<file path="config.mk">
export PLATFORM = ihp-sg13g2
export DESIGN_NAME = evt_dp_sched_flat
export DESIGN_NICKNAME = d
export VERILOG_FILES = /design/src/rtl/evt_dp_sched_if.sv /design/src/rtl/evt_dp_sched.sv /design/src/flat_wrapper.sv
export SDC_FILE = /design/constraint.sdc
export NUM_CORES = 1
export LEC_CHECK = 0
export BUFFER_PORTS_ARGS = -buffer_cell sg13g2_buf_4
export CAP_MARGIN = 20
export CORE_ASPECT_RATIO = 0.7
export CORE_MARGIN = 30
export CORE_UTILIZATION = 50
export DETAILED_ROUTE_END_ITERATION = 12
export HOLD_SLACK_MARGIN = 0.06
export PLACE_DENSITY_LB_ADDON = 0.12
export SETUP_SLACK_MARGIN = 0.4
export SYNTH_ARGS = -nofsm -noshare
export SYNTH_HDL_FRONTEND = slang
export SYNTH_SLANG_ARGS = --single-unit
</file>
<file path="constraint.sdc">
create_clock -name engine_clk_i -period 1.8 [get_ports engine_clk_i]
set_input_delay 0.09 -clock engine_clk_i [delete_from_list [all_inputs] [get_ports engine_clk_i]]
set_output_delay 0.09 -clock engine_clk_i [all_outputs]
set_load 0.01 [all_outputs]
</file>
<file path="src/rtl/evt_dp_sched_if.sv">
// Handshake bundle between the event scheduler, the spike source and the neuron datapath.
// master = scheduler side (accepts spikes, issues datapath commands); slave = its environment.
interface evt_dp_sched_if #(
   parameter int ADDR_W = 8,
   parameter int EVT_W  = 32
);
   logic              spk_valid_i;
   logic              spk_ready_o;
   logic [EVT_W-1:0]  spk_data_i;

   logic              dp_valid_o;
   logic              dp_ready_i;
   logic [1:0]        dp_op_o;
   logic [ADDR_W-1:0] dp_addr_o;
   logic [EVT_W-1:0]  dp_data_o;

   modport master (
      input  spk_valid_i, spk_data_i, dp_ready_i,
      output spk_ready_o, dp_valid_o, dp_op_o, dp_addr_o, dp_data_o
   );

   modport slave (
      output spk_valid_i, spk_data_i, dp_ready_i,
      input  spk_ready_o, dp_valid_o, dp_op_o, dp_addr_o, dp_data_o
   );
endinterface

</file>
<file path="src/rtl/evt_dp_sched.sv">
// Arbitrates spikes against UPDATE/RST address sweeps onto one registered datapath command port.
// Spikes appear 1 cycle after acceptance; sweeps issue 1 cmd/cycle and stall in place when dp_ready_i is low.
module evt_dp_sched #(
   parameter int ADDR_W = 8,
   parameter int EVT_W  = 32,
   parameter int TS_W   = 32
) (
   input  logic              engine_clk_i,
   input  logic              engine_rst_i,
   input  logic              enable_i,
   input  logic [ADDR_W-1:0] sweep_len_i,
   input  logic [TS_W-1:0]   time_i,
   input  logic              time_tick_i,
   input  logic              rst_req_i,
   evt_dp_sched_if.master    bus,
   output logic              busy_o,
   output logic              sweep_done_o,
   output logic              tick_overrun_o
);
   localparam logic [1:0] OP_SPIKE  = 2'b00;
   localparam logic [1:0] OP_UPDATE = 2'b01;
   localparam logic [1:0] OP_RST    = 2'b10;

   typedef enum logic [1:0] {
      IDLE      = 2'd0,
      UPD_SWEEP = 2'd1,
      RST_SWEEP = 2'd2
   } state_t;

   state_t            state_q, state_d;
   logic              pend_tick_q, pend_tick_d;
   logic              pend_rst_q, pend_rst_d;
   logic              overrun_q, overrun_d;
   logic              done_q, done_d;
   logic [ADDR_W-1:0] len_q, len_d;
   logic [ADDR_W-1:0] cnt_q, cnt_d;
   logic [TS_W-1:0]   ts_q, ts_d;
   logic              dp_valid_q, dp_valid_d;
   logic [1:0]        dp_op_q, dp_op_d;
   logic [ADDR_W-1:0] dp_addr_q, dp_addr_d;
   logic [EVT_W-1:0]  dp_data_q, dp_data_d;

   logic is_idle, out_free, dp_hs, start_rst, start_upd, spk_rdy, spk_hs;

   assign is_idle   = (state_q == IDLE);
   assign out_free  = !dp_valid_q || bus.dp_ready_i;
   assign dp_hs     = dp_valid_q && bus.dp_ready_i;
   assign start_rst = is_idle && enable_i && out_free && pend_rst_q;
   assign start_upd = is_idle && enable_i && out_free && !pend_rst_q && pend_tick_q;
   // Gated by reset so the port reads not-ready during every reset cycle.
   assign spk_rdy   = is_idle && enable_i && !pend_rst_q && !pend_tick_q && out_free && !engine_rst_i;
   assign spk_hs    = spk_rdy && bus.spk_valid_i;

   always_comb begin
      state_d     = state_q;
      pend_tick_d = pend_tick_q;
      pend_rst_d  = pend_rst_q;
      overrun_d   = overrun_q;
      done_d      = 1'b0;
      len_d       = len_q;
      cnt_d       = cnt_q;
      ts_d        = ts_q;
      dp_valid_d  = dp_valid_q;
      dp_op_d     = dp_op_q;
      dp_addr_d   = dp_addr_q;
      dp_data_d   = dp_data_q;

      // A request in the same cycle its flag clears re-arms the flag rather than counting as overrun.
      if (start_upd) pend_tick_d = 1'b0;
      if (start_rst) pend_rst_d  = 1'b0;
      if (time_tick_i) begin
         if (pend_tick_q && !start_upd) overrun_d = 1'b1;
         pend_tick_d = 1'b1;
      end
      if (rst_req_i) pend_rst_d = 1'b1;

      unique case (state_q)
         IDLE: begin
            if (dp_hs) dp_valid_d = 1'b0;
            if (start_rst) begin
               state_d    = RST_SWEEP;
               len_d      = sweep_len_i;
               cnt_d      = '0;
               dp_valid_d = 1'b1;
               dp_op_d    = OP_RST;
               dp_addr_d  = '0;
               dp_data_d  = '0;
            end else if (start_upd) begin
               state_d    = UPD_SWEEP;
               len_d      = sweep_len_i;
               ts_d       = time_i;
               cnt_d      = '0;
               dp_valid_d = 1'b1;
               dp_op_d    = OP_UPDATE;
               dp_addr_d  = '0;
               dp_data_d  = EVT_W'(time_i);
            end else if (spk_hs) begin
               dp_valid_d = 1'b1;
               dp_op_d    = OP_SPIKE;
               dp_addr_d  = '0;
               dp_data_d  = bus.spk_data_i;
            end
         end
         UPD_SWEEP, RST_SWEEP: begin
            if (dp_hs) begin
               if (cnt_q == len_q) begin
                  state_d    = IDLE;
                  dp_valid_d = 1'b0;
                  done_d     = 1'b1;
                  cnt_d      = '0;
               end else begin
                  cnt_d     = cnt_q + 1'b1;
                  dp_addr_d = cnt_q + 1'b1;
               end
            end
         end
         default: state_d = IDLE;
      endcase
   end

   always_ff @(posedge engine_clk_i) begin
      if (engine_rst_i) begin
         state_q     <= IDLE;
         pend_tick_q <= 1'b0;
         pend_rst_q  <= 1'b0;
         overrun_q   <= 1'b0;
         done_q      <= 1'b0;
         len_q       <= '0;
         cnt_q       <= '0;
         ts_q        <= '0;
         dp_valid_q  <= 1'b0;
         dp_op_q     <= '0;
         dp_addr_q   <= '0;
         dp_data_q   <= '0;
      end else begin
         state_q     <= state_d;
         pend_tick_q <= pend_tick_d;
         pend_rst_q  <= pend_rst_d;
         overrun_q   <= overrun_d;
         done_q      <= done_d;
         len_q       <= len_d;
         cnt_q       <= cnt_d;
         ts_q        <= ts_d;
         dp_valid_q  <= dp_valid_d;
         dp_op_q     <= dp_op_d;
         dp_addr_q   <= dp_addr_d;
         dp_data_q   <= dp_data_d;
      end
   end

   assign bus.spk_ready_o = spk_rdy;
   assign bus.dp_valid_o  = dp_valid_q;
   assign bus.dp_op_o     = dp_op_q;
   assign bus.dp_addr_o   = dp_addr_q;
   assign bus.dp_data_o   = dp_data_q;
   assign busy_o          = !is_idle;
   assign sweep_done_o    = done_q;
   assign tick_overrun_o  = overrun_q;
endmodule

</file>
<file path="src/flat_wrapper.sv">
// flat-port wrapper written by rule: the top's interface ports become plain ports
module evt_dp_sched_flat 
#(
   parameter int ADDR_W = 8,
   parameter int EVT_W  = 32,
   parameter int TS_W   = 32
)
  (engine_clk_i, engine_rst_i, enable_i, sweep_len_i, time_i, time_tick_i, rst_req_i, busy_o, sweep_done_o, tick_overrun_o, bus_spk_valid_i, bus_spk_data_i, bus_dp_ready_i, bus_spk_ready_o, bus_dp_valid_o, bus_dp_op_o, bus_dp_addr_o, bus_dp_data_o);
  evt_dp_sched_if #(.ADDR_W(ADDR_W), .EVT_W(EVT_W)) bus_i ();
  input  logic engine_clk_i;
  input  logic engine_rst_i;
  input  logic enable_i;
  input  logic [ADDR_W-1:0] sweep_len_i;
  input  logic [TS_W-1:0] time_i;
  input  logic time_tick_i;
  input  logic rst_req_i;
  output logic busy_o;
  output logic sweep_done_o;
  output logic tick_overrun_o;
  input wire logic [$bits(bus_i.spk_valid_i)-1:0] bus_spk_valid_i;
  input wire logic [$bits(bus_i.spk_data_i)-1:0] bus_spk_data_i;
  input wire logic [$bits(bus_i.dp_ready_i)-1:0] bus_dp_ready_i;
  output wire logic [$bits(bus_i.spk_ready_o)-1:0] bus_spk_ready_o;
  output wire logic [$bits(bus_i.dp_valid_o)-1:0] bus_dp_valid_o;
  output wire logic [$bits(bus_i.dp_op_o)-1:0] bus_dp_op_o;
  output wire logic [$bits(bus_i.dp_addr_o)-1:0] bus_dp_addr_o;
  output wire logic [$bits(bus_i.dp_data_o)-1:0] bus_dp_data_o;
  assign bus_i.spk_valid_i = bus_spk_valid_i;
  assign bus_i.spk_data_i = bus_spk_data_i;
  assign bus_i.dp_ready_i = bus_dp_ready_i;
  assign bus_spk_ready_o = bus_i.spk_ready_o;
  assign bus_dp_valid_o = bus_i.dp_valid_o;
  assign bus_dp_op_o = bus_i.dp_op_o;
  assign bus_dp_addr_o = bus_i.dp_addr_o;
  assign bus_dp_data_o = bus_i.dp_data_o;
  evt_dp_sched #(.ADDR_W(ADDR_W), .EVT_W(EVT_W), .TS_W(TS_W)) u_core (.engine_clk_i(engine_clk_i), .engine_rst_i(engine_rst_i), .enable_i(enable_i), .sweep_len_i(sweep_len_i), .time_i(time_i), .time_tick_i(time_tick_i), .rst_req_i(rst_req_i), .bus(bus_i), .busy_o(busy_o), .sweep_done_o(sweep_done_o), .tick_overrun_o(tick_overrun_o));
endmodule
</file>
==> impl_metrics.json, run 1 <==
{
  "synth_xor_area_frac": 0.0365,
  "whs_endpoint": "u_core.bus.dp_data_o[17]",
  "finalNonFillerCells": 710,
  "min_period_ns": 1.34,
  "slew_violations": 0,
  "syn-cell-area_mm2": 0.00636,
  "coreArea_mm2": 0.0122,
  "avgRoutedWirePerCell_um": 26.5,
  "fillers": 441,
  "dieArea_mm2": 0.0301,
  "numCtsBuffers": 17,
  "grt_overflow": 0,
  "hold_viol": 0,
  "ys_seq_area_frac": 0.501,
  "grt_max_degree": 17,
  "fmax_mhz": 746,
  "ys_top_cells_by_area": "dfrbpq_1 (50%), nand2_1 (7.9%), a22oi_1 (6.1%)",
  "worst_pin_slew_ns": 0.217,
  "cp-start-kind": "flop",
  "cp_max_fo": 8,
  "die_h_um": 154,
  "grt-busiest-layer": "Metal2",
  "final_nets": 776,
  "reg2reg_depth": 8,
  "cp_slowest_stage_delay_ns": 0.38,
  "port_buffers": 125,
  "drv_fanout": 1,
  "start_util": 0.522,
  "tns_ns": 0,
  "r2r-start": "u_core.state_q[1]",
  "ys_ff_latch": 65,
  "synthMuxAreaShare": 0.00285,
  "crit_arrival_ns": 1.55,
  "hp-class": "input port to flop",
  "cp_num_buf_inv": 3,
  "critPathKind": "flop to flop",
  "status": "finished with violations",
  "grtUsagemetal4": 0.00441,
  "violations": "max-fanout violations",
  "cts_tree": "built",
  "routed_wl_um": 18800,
  "area_growth_syn_to_layout_pct": 61.4,
  "powerDensity_mw_per_mm2": 367,
  "rsz0062_at_grt": "yes",
  "slowest_stage": "dlygate4sd3_1",
  "clock_skew_ns": 0.00316,
  "antenna_found_initial": 0,
  "grt_pass1_wl_um": 27500,
  "synth_cell_types": 30,
  "gp_congestion": 0.583,
  "clockBufferDepth": 2,
  "dr_total_vias": 3790,
  "synth_compound_area_frac": 0.155,
  "ant_nets": 0,
  "synth_simple_gate_area_frac": 0.248,
  "hpwl_um": 13800,
  "end_kind": "flop",
  "drv_cap": 0,
  "track_usage": 0.0819,
  "num_antenna_cells": 0,
  "synth.top_cell.area_share": 0.501,
  "r2r_slack_ns": 0.46,
  "drive_above_1_share": 0.231,
  "cts-htree-levels": 4,
  "rows": 24,
  "n_tap_cell": 0,
  "clock_sinks": 65,
  "timing.max_slew.rel_slack": 0.913,
  "grt_util_metal3": 0.125,
  "cts-root-buf": "buf_4",
  "min-delay-start": "time_i[17]",
  "r2r_end": "u_core.bus.dp_data_o[25]",
  "syn-instance-count": 409,
  "fp.dieW_um": 195,
  "cpLargestDelayFamily": "buffers and inverters",
  "grt_pass1_vias": 3839,
  "vias_per_cell": 5.34,
  "dp_cells": 604,
  "yosys.area.top_type": "dfrbpq_1",
  "clkTransAtPathRegs_ns": 0.03,
  "min_period_over_period": 0.745,
  "yosysWarnings": 1,
  "firstDrtPassIters": 4,
  "finalSetupViolCount": 0,
  "grt_util_metal2": 0.208,
  "worstPathCellList": "nor2_2 > nand3_1 > buf_4 > buf_1 > o21ai_1 > dlygate4sd3_1 > a22oi_1 > nor2_1",
  "drtIter0Drc": 294,
  "insertion_delay_ns": 0.33,
  "synth_comb_area_leader": "simple AND/OR/NAND/NOR gates",
  "pin_count": 126,
  "synth.avg_cell_area_um2": 15.6,
  "worstPathRequired_ns": 2.01,
  "min_delay_path_depth": 5,
  "p_leak_nw": 221,
  "drc_errors": 0,
  "ir_drop_mv": 5.23
}
-- cell usage in the layout (no fill, tap or decap) --
cell / netlist / final
a21oi_1: 27 / 27
a21oi_2: 1 / 1
a22oi_1: 36 / 36
and2_1: 7 / 7
and3_1: 1 / 1
and4_1: 1 / 1
buf_1: 20 / 32
buf_2: 6 / 12
buf_4: 4 / 127
buf_8: 3 / 16
dfrbpq_1: 65 / 63
dfrbpq_2: 0 / 2
dlygate4sd3_1: 0 / 68
inv_1: 5 / 20
mux2_1: 1 / 1
nand2_1: 69 / 69
nand2b_1: 34 / 33
nand2b_2: 0 / 1
nand3_1: 8 / 8
nand3b_1: 5 / 5
nand4_1: 3 / 3
nor2_1: 35 / 35
nor2_2: 1 / 1
nor2b_1: 7 / 7
nor3_1: 10 / 9
nor3_2: 1 / 2
nor4_1: 1 / 1
nor4_2: 2 / 2
o21ai_1: 37 / 37
or2_1: 2 / 2
tiehi: 1 / 65
xnor2_1: 6 / 6
xor2_1: 10 / 10
-- cells in the mapped netlist (all sizes together) --
| cell | instances |
|---|---|
| nand3 | 8 |
| nand2b | 34 |
| buf | 33 |
| nand2 | 69 |
| a22oi | 36 |
| xor2 | 10 |
| and4 | 1 |
| inv | 5 |
| tiehi | 1 |
| nor4 | 3 |
| a21oi | 28 |
| mux2 | 1 |
| o21ai | 37 |
| nor2 | 36 |
| nor2b | 7 |
| nor3 | 11 |
| nand4 | 3 |
| xnor2 | 6 |
| and3 | 1 |
| or2 | 2 |
| and2 | 7 |
| dfrbpq | 65 |
| nand3b | 5 |
-- through the flow --
stage               instance area [um2]  worst slack (ns)  total power, mW  utilization  hold WS [ns]
finish                            10300             0.459             3.77        0.842        0.0703
global route                      10300             0.360             3.90        0.842        0.0646
CTS                               10200             0.411             3.76        0.834        0.0602
detailed placement                 8590             0.426             2.53        0.705         0.253
global placement                   8590             0.466             2.52        0.705         0.259
floorplan                          6830             0.734             2.32            -         0.185
-- power by group --
group / switching (mW) / internal, mW / total [mW]
clock network: 0.437 / 0.694 / 1.13
registers: 0.0273 / 2.03 / 2.06
logic: 0.267 / 0.314 / 0.581
-- layer usage --
layer | routed length, um | part of all wire
Metal2 | 10100 | 0.54
Metal3 | 8030 | 0.43
Metal4 | 666 | 0.035
Metal5 | 0 | 0
-- worst reg2reg max path, stage by stage, from the launching register on --
cell           delay, ns
dfrbpq_2            0.21
nor2_2              0.11
nand3_1             0.13
buf_4               0.13
buf_1               0.08
o21ai_1             0.08
dlygate4sd3_1       0.38
a22oi_1             0.05
nor2_1              0.06
-- what timing repair did --
item	CTS	global route
gates resized for setup	0	18
endpoints found under the setup margin	1	28
pin swaps	1	2
endpoints found under the hold margin	47	1
setup buffers	1	5
hold buffers	67	1
-- worst max-delay path by stage --
stage	from	to	slack, ns	cells after the start
CTS	engine_rst_i	bus_spk_ready_o	0.41	7
global route	u_core.pend_tick_q	u_core.bus.dp_data_o[21]	0.36	7
finish	u_core.state_q[1]	u_core.bus.dp_data_o[25]	0.46	8
global placement	u_core.state_q[0]	u_core.bus.dp_data_o[30]	0.47	7
detailed placement	u_core.state_q[0]	u_core.bus.dp_data_o[4]	0.43	7
floorplan	u_core.state_q[0]	u_core.bus.dp_data_o[0]	0.73	7
-- registers in the layout (all words and copies together), names as in the netlist --
| register | flops |
|---|---|
| u_core.bus.dp_addr_o | 8 |
| u_core.bus.dp_data_o | 32 |
| u_core.bus.dp_op_o | 2 |
| u_core.bus.dp_valid_o | 1 |
| u_core.cnt_q | 8 |
| u_core.len_q | 8 |
| u_core.pend_rst_q | 1 |
| u_core.pend_tick_q | 1 |
| u_core.state_q | 2 |
| u_core.sweep_done_o | 1 |
| u_core.tick_overrun_o | 1 |
-- cell type report --
class                           instances  area [um2]  area share
Sequential cell                        65        3190       0.310
Clock inverter                         15        81.6     0.00795
Clock buffer                           17         392      0.0382
Timing Repair Buffer                  238        3280       0.319
Inverter                                5        27.2     0.00265
Multi-Input combinational cell        305        2830       0.275
Tie cell                               65         472      0.0459
-- cells by family (layout without fill, tap and decap cells) --
group / Yosys count / count (layout)
other cells: 1 / 65
xor+xnor: 16 / 16
mux: 1 / 1
compound gates: 101 / 101
buf+inv: 38 / 275
flops: 65 / 65
simple gates: 187 / 187
Power figures use the tool's default switching activity.
==> run 2: changes to the inputs <==
Settings changed: CORE_UTILIZATION 50 to 47.
Clock period 1.8 ns to 1.1 ns, I/O delays scaled along.
==> run 2 against run 1 <==
  * The run ends with max-fanout violations, negative setup slack unresolved
  * Global-route usage is 0.57 points higher
  * Power grew 110%
  * Register-to-register slack got worse by 0.55 ns
  * Wire length up 19%
  * Die area increased by 4.1%
  * Setup slack got worse by 0.55 ns
  * Clock power grew to 2.8 times the previous value
  * Combinational power up 110%
  * Sequential cell count did not move
  * Highest routed layer is now Metal5
  * First-iteration DRC count rose by 2.0%
  * Sequential power rose by 64%
  * Critical path depth stayed put
==> impl_metrics.json, run 2 (synthesized netlist as in run 1, its figures left out) <==
{
  "status": "finished with violations",
  "violations": "max-fanout violations, negative setup slack",
  "cts-htree-levels": 4,
  "hpwl_um": 13800,
  "end_kind": "flop",
  "gp_congestion": 0.576,
  "grt_pass1_vias": 4258,
  "ir_drop_mv": 52.2,
  "final_nets": 815,
  "die_h_um": 157,
  "drc_errors": 0,
  "avgRoutedWirePerCell_um": 29.7,
  "drv_cap": 0,
  "p_switching_mw": 1.52,
  "power_mw": 7.77,
  "setup_slack_ns": -0.0915,
  "cp_slowest_stage_delay_ns": 0.20,
  "cp-start-kind": "flop",
  "area_growth_syn_to_layout_pct": 82.5,
  "clkTransAtPathRegs_ns": 0.03,
  "fmax_mhz": 839,
  "netSwitchingFraction": 0.196,
  "slew_violations": 0,
  "worstPathRequired_ns": 1.26,
  "finalSetupViolCount": 33,
  "critPathKind": "flop to flop",
  "ant_nets": 0,
  "firstDrtPassIters": 4,
  "mostFrequentLayoutCell": "buf_4",
  "drtIter0Drc": 300,
  "n_tap_cell": 0,
  "slowest_stage": "dfrbpq_2",
  "powerDensity_mw_per_mm2": 669,
  "crit_arrival_ns": 1.35,
  "finalNonFillerCells": 749,
  "pin_count": 126,
  "hp-class": "input port to flop",
  "comb_power_share": 0.159,
  "rows": 25,
  "final_cell_area_mm2": 0.0116,
  "clock_sinks": 65,
  "cp_max_fo": 6,
  "clock_power_share": 0.405,
  "p_leak_nw": 239,
  "vias_per_cell": 5.71,
  "min_period_ns": 1.19,
  "worst_pin_slew_ns": 0.274,
  "fp.dieW_um": 199,
  "insertion_delay_ns": 0.29,
  "rsz0062_at_grt": "yes",
  "p_seq_frac": 0.436,
  "dieArea_mm2": 0.0313,
  "min_period_over_period": 1.08,
  "cts_tree": "built",
  "grt_pass1_wl_um": 30400,
  "routed_wl_um": 22300,
  "cpLargestDelayFamily": "simple AND/OR/NAND/NOR gates",
  "largest_reg_flops": 32,
  "start_util": 0.485,
  "timing.max_slew.rel_slack": 0.891,
  "cp_num_buf_inv": 3,
  "path_common_cell": "buf_8",
  "coreArea_mm2": 0.0131,
  "hold_viol": 0,
  "dr_total_vias": 4275,
  "placed_area_mm2": 0.00896,
  "clock_skew_ns": 0.00476,
  "drive_above_1_share": 0.334,
  "grt_max_degree": 17,
  "track_usage": 0.0876,
  "grt_overflow": 0,
  "drv_fanout": 1,
  "dp_cells": 634,
  "p_int_mw": 6.24,
  "port_buffers": 125,
  "clockBufferDepth": 2,
  "antenna_found_initial": 0,
  "worstPathCellList": "nand2b_1 > nand3_1 > buf_2 > buf_8 > buf_8 > o21ai_1 > a22oi_1 > nor2_1",
  "final_cell_mix": "buf_4 (130), dlygate4sd3_1 (68), tiehi (65), nand2_1 (53), dfrbpq_1 (50)",
  "numCtsBuffers": 17,
  "cts-root-buf": "buf_8",
  "num_antenna_cells": 0
}
run 2: cell count changes in the layout (fill, tap and decap cells not counted), sizes merged:
cell | before | now
buf | 187 | 226
run 2: final timing paths:
| check | cells after the start | slack, ns | end | start |
|---|---|---|---|---|
| max | 8 | -0.09 | u_core.bus.dp_data_o[8] | u_core.bus.dp_valid_o |
| min | 4 | 0.07 | u_core.cnt_q[3] | engine_rst_i |
| max reg2reg | 8 | -0.09 | u_core.bus.dp_data_o[8] | u_core.bus.dp_valid_o |
| min reg2reg | 2 | 0.31 | u_core.bus.dp_addr_o[0] | u_core.bus.dp_addr_o[0] |
run 2: worst min-delay path, cell delays in order:
cell     delay [ns]
buf_4          0.08
nor3_1         0.04
a22oi_1        0.07
nand2_1        0.07
run 2: layout make-up:
| cell class | count | area, um2 |
|---|---|---|
| Inverter | 5 | 30.8 |
| Multi-Input combinational cell | 305 | 3030 |
| Clock inverter | 15 | 81.6 |
| Fill cell | 370 | 1500 |
| Clock buffer | 17 | 749 |
| Timing Repair Buffer | 277 | 4040 |
| Sequential cell | 65 | 3210 |
| Tie cell | 65 | 472 |
run 2: what timing repair did:
action | 4_1_cts | 5_1_grt
endpoints found under the setup margin | 67 | 71
pin swaps | 45 | 37
resized for setup | 57 | 43
hold endpoints to repair | 43 | 0
setup buffers | 7 | 8
hold buffers | 68 | 0
run 2: per-layer routing:
metal | vias up | track usage | wire, um
Metal5 | - | 0 | 4
Metal4 | 3 | 0.00460 | 1300
Metal1 | 2045 | - | -
Metal2 | 2045 | 0.220 | 11600
Metal3 | 182 | 0.136 | 9370
run 2: metrics by stage:
stage	TNS (ns)	utilization	hold slack, ns	setup slack [ns]
global placement	0	0.684	0.214	0.0171
finish	-1.00	0.886	0.0666	-0.0915
global route	-4.56	0.886	0.0739	-0.192
detailed placement	-0.0164	0.684	0.213	-0.00742
floorplan	0	-	0.150	0.0629
CTS	0	0.863	0.0609	0.00631
run 2: power groups by stage:
stage | registers, mW | clock network [mW] | logic (mW)
floorplan | 3.41 | 0 | 0.422
global placement | 3.40 | 0 | 0.778
detailed placement | 3.40 | 0 | 0.795
CTS | 3.38 | 3.14 | 1.09
global route | 3.39 | 3.28 | 1.32
finish | 3.38 | 3.15 | 1.24
==> run 3: changes to the inputs <==
Settings changed: CORE_UTILIZATION 47 to 45.
==> run 3 against run 2 <==
  * The flow still finishes with violations (max-fanout violations, negative setup slack)
  * Power rose by 1.8%
  * Clock power about the same
  * Count of clock-buffer cells in the layout is the same
  * Largest power group unchanged
  * Sequential share of layout area shrank 0.92 points
  * Wire length increased by 2.6%
==> impl_metrics.json, run 3 (synthesized netlist as in run 1, its figures left out) <==
{
  "min_period_ns": 1.18,
  "violations": "max-fanout violations, negative setup slack",
  "firstDrtPassIters": 5,
  "ant_nets": 0,
  "start_util": 0.457,
  "cts-htree-levels": 4,
  "clock_skew_ns": 0.00869,
  "drv_cap": 0,
  "worstPathRequired_ns": 1.26,
  "clkTransAtPathRegs_ns": 0.03,
  "drive_above_1_share": 0.351,
  "powerDensity_mw_per_mm2": 654,
  "track_usage": 0.0843,
  "cts_tree": "built",
  "timing.max_slew.rel_slack": 0.907,
  "largest_reg_flops": 32,
  "status": "finished with violations",
  "numCtsBuffers": 17,
  "rsz0062_at_grt": "yes",
  "fillers": 406,
  "drc_errors": 0,
  "routed_wl_um": 22900,
  "grt_max_degree": 17,
  "drv_fanout": 1,
  "gp_congestion": 0.576,
  "num_antenna_cells": 0,
  "final_cell_mix": "buf_4 (123), dlygate4sd3_1 (71), tiehi (65), nand2_1 (54), buf_1 (52)",
  "clock_sinks": 65,
  "cp_max_fo": 6,
  "fmax_mhz": 845,
  "reg2reg_depth": 9,
  "fp.dieW_um": 202,
  "grt_overflow": 0,
  "mostFrequentLayoutCell": "buf_4",
  "pin_count": 126,
  "finalSetupViolCount": 38,
  "vias_per_cell": 5.73,
  "p_leak_nw": 272,
  "slew_violations": 0,
  "avgRoutedWirePerCell_um": 29.7,
  "grt_pass1_wl_um": 30800,
  "hp-class": "input port to flop",
  "drtIter0Drc": 392,
  "power_mw": 7.91,
  "n_tap_cell": 0,
  "hold_viol": 0,
  "coreArea_mm2": 0.0139,
  "min_delay_path_depth": 5,
  "area_growth_syn_to_layout_pct": 90.1,
  "final_nets": 836,
  "setup_slack_ns": -0.0833,
  "port_buffers": 125,
  "end_kind": "flop",
  "final_util": 0.869,
  "cp-start-kind": "flop",
  "insertion_delay_ns": 0.30,
  "worst_pin_slew_ns": 0.232,
  "hpwl_um": 14200,
  "critPathKind": "flop to flop",
  "die_h_um": 159,
  "cts-root-buf": "buf_8",
  "grt_pass1_vias": 4259,
  "ir_drop_mv": 5.22,
  "dieArea_mm2": 0.0322,
  "dr_total_vias": 4414,
  "rows": 26,
  "antenna_found_initial": 0,
  "min_period_over_period": 1.08,
  "crit_arrival_ns": 1.35,
  "clockBufferDepth": 2
}
run 3: cell count changes in the layout (fill, tap and decap cells not counted), moves of 2 or more:
cell	delta
dlygate4sd3_1	+3
dfrbpq_1	-12
buf_16	+2
nor2_2	-2
buf_8	+16
dfrbpq_2	+12
nor2_1	+2
buf_1	+9
buf_2	-2
buf_4	-7
run 3: power by group:
group / internal [mW] / switching, mW
combinational: 0.794 / 0.572
sequential: 3.34 / 0.0466
clock: 2.21 / 0.938
total: 6.35 / 1.56
run 3: repair_timing:
item                                   4_1_cts  5_1_grt
resized for setup                           74       58
endpoints found under the hold margin       43        0
setup buffers                               19       15
setup endpoints to repair                   68       87
hold buffers                                71        0
pin swaps                                   53       30
run 3: routing by layer:
metal | up-vias | routed length [um] | global-route usage
Metal1 | 2102 | - | -
Metal2 | 2114 | 12400 | 0.215
Metal3 | 196 | 9490 | 0.131
Metal4 | 2 | 987 | 0.000270
Metal5 | - | 4 | 0
run 3: area by class of cell:
cell class,instances,area [um2],area share
sequential,65,3230,0.267
inverter,5,34.5,0.00285
multi-input combinational,305,3020,0.250
clock inverter,15,81.6,0.00675
tie,65,472,0.0390
clock buffer,17,749,0.0620
timing repair buffer,298,4500,0.372
run 3: through the flow:
step	setup slack (ns)	TNS, ns	hold slack, ns	std cells	cell area, um2
6_report	-0.0833	-1.47	0.0697	770	12100
5_1_grt	-0.196	-3.87	0.0868	770	12100
4_1_cts	-0.0119	-0.0286	0.0630	755	11600
3_5_place_dp	-0.0785	-0.759	0.219	633	8930
3_3_place_gp	-0.00839	-0.0102	0.215	633	8930
2_1_floorplan	0.0629	0	0.150	473	6990
run 3: worst paths after layout:
path / slack [ns] / to / from
hold / removal: 0.07 / u_core.bus.dp_data_o[6] / bus_spk_data_i[6]
setup / recovery: -0.08 / u_core.bus.dp_addr_o[4] / u_core.state_q[0]
hold reg to reg: 0.31 / u_core.bus.dp_addr_o[6] / u_core.bus.dp_addr_o[6]
setup reg to reg: -0.08 / u_core.bus.dp_addr_o[4] / u_core.state_q[0]
run 3: critical path, cell delays in order (launching register included):
cell	delay, ns
dfrbpq_2	0.20
buf_2	0.09
xnor2_1	0.14
or2_1	0.18
a21oi_2	0.09
buf_8	0.10
buf_8	0.08
buf_8	0.07
a21oi_2	0.03
nor3_2	0.08
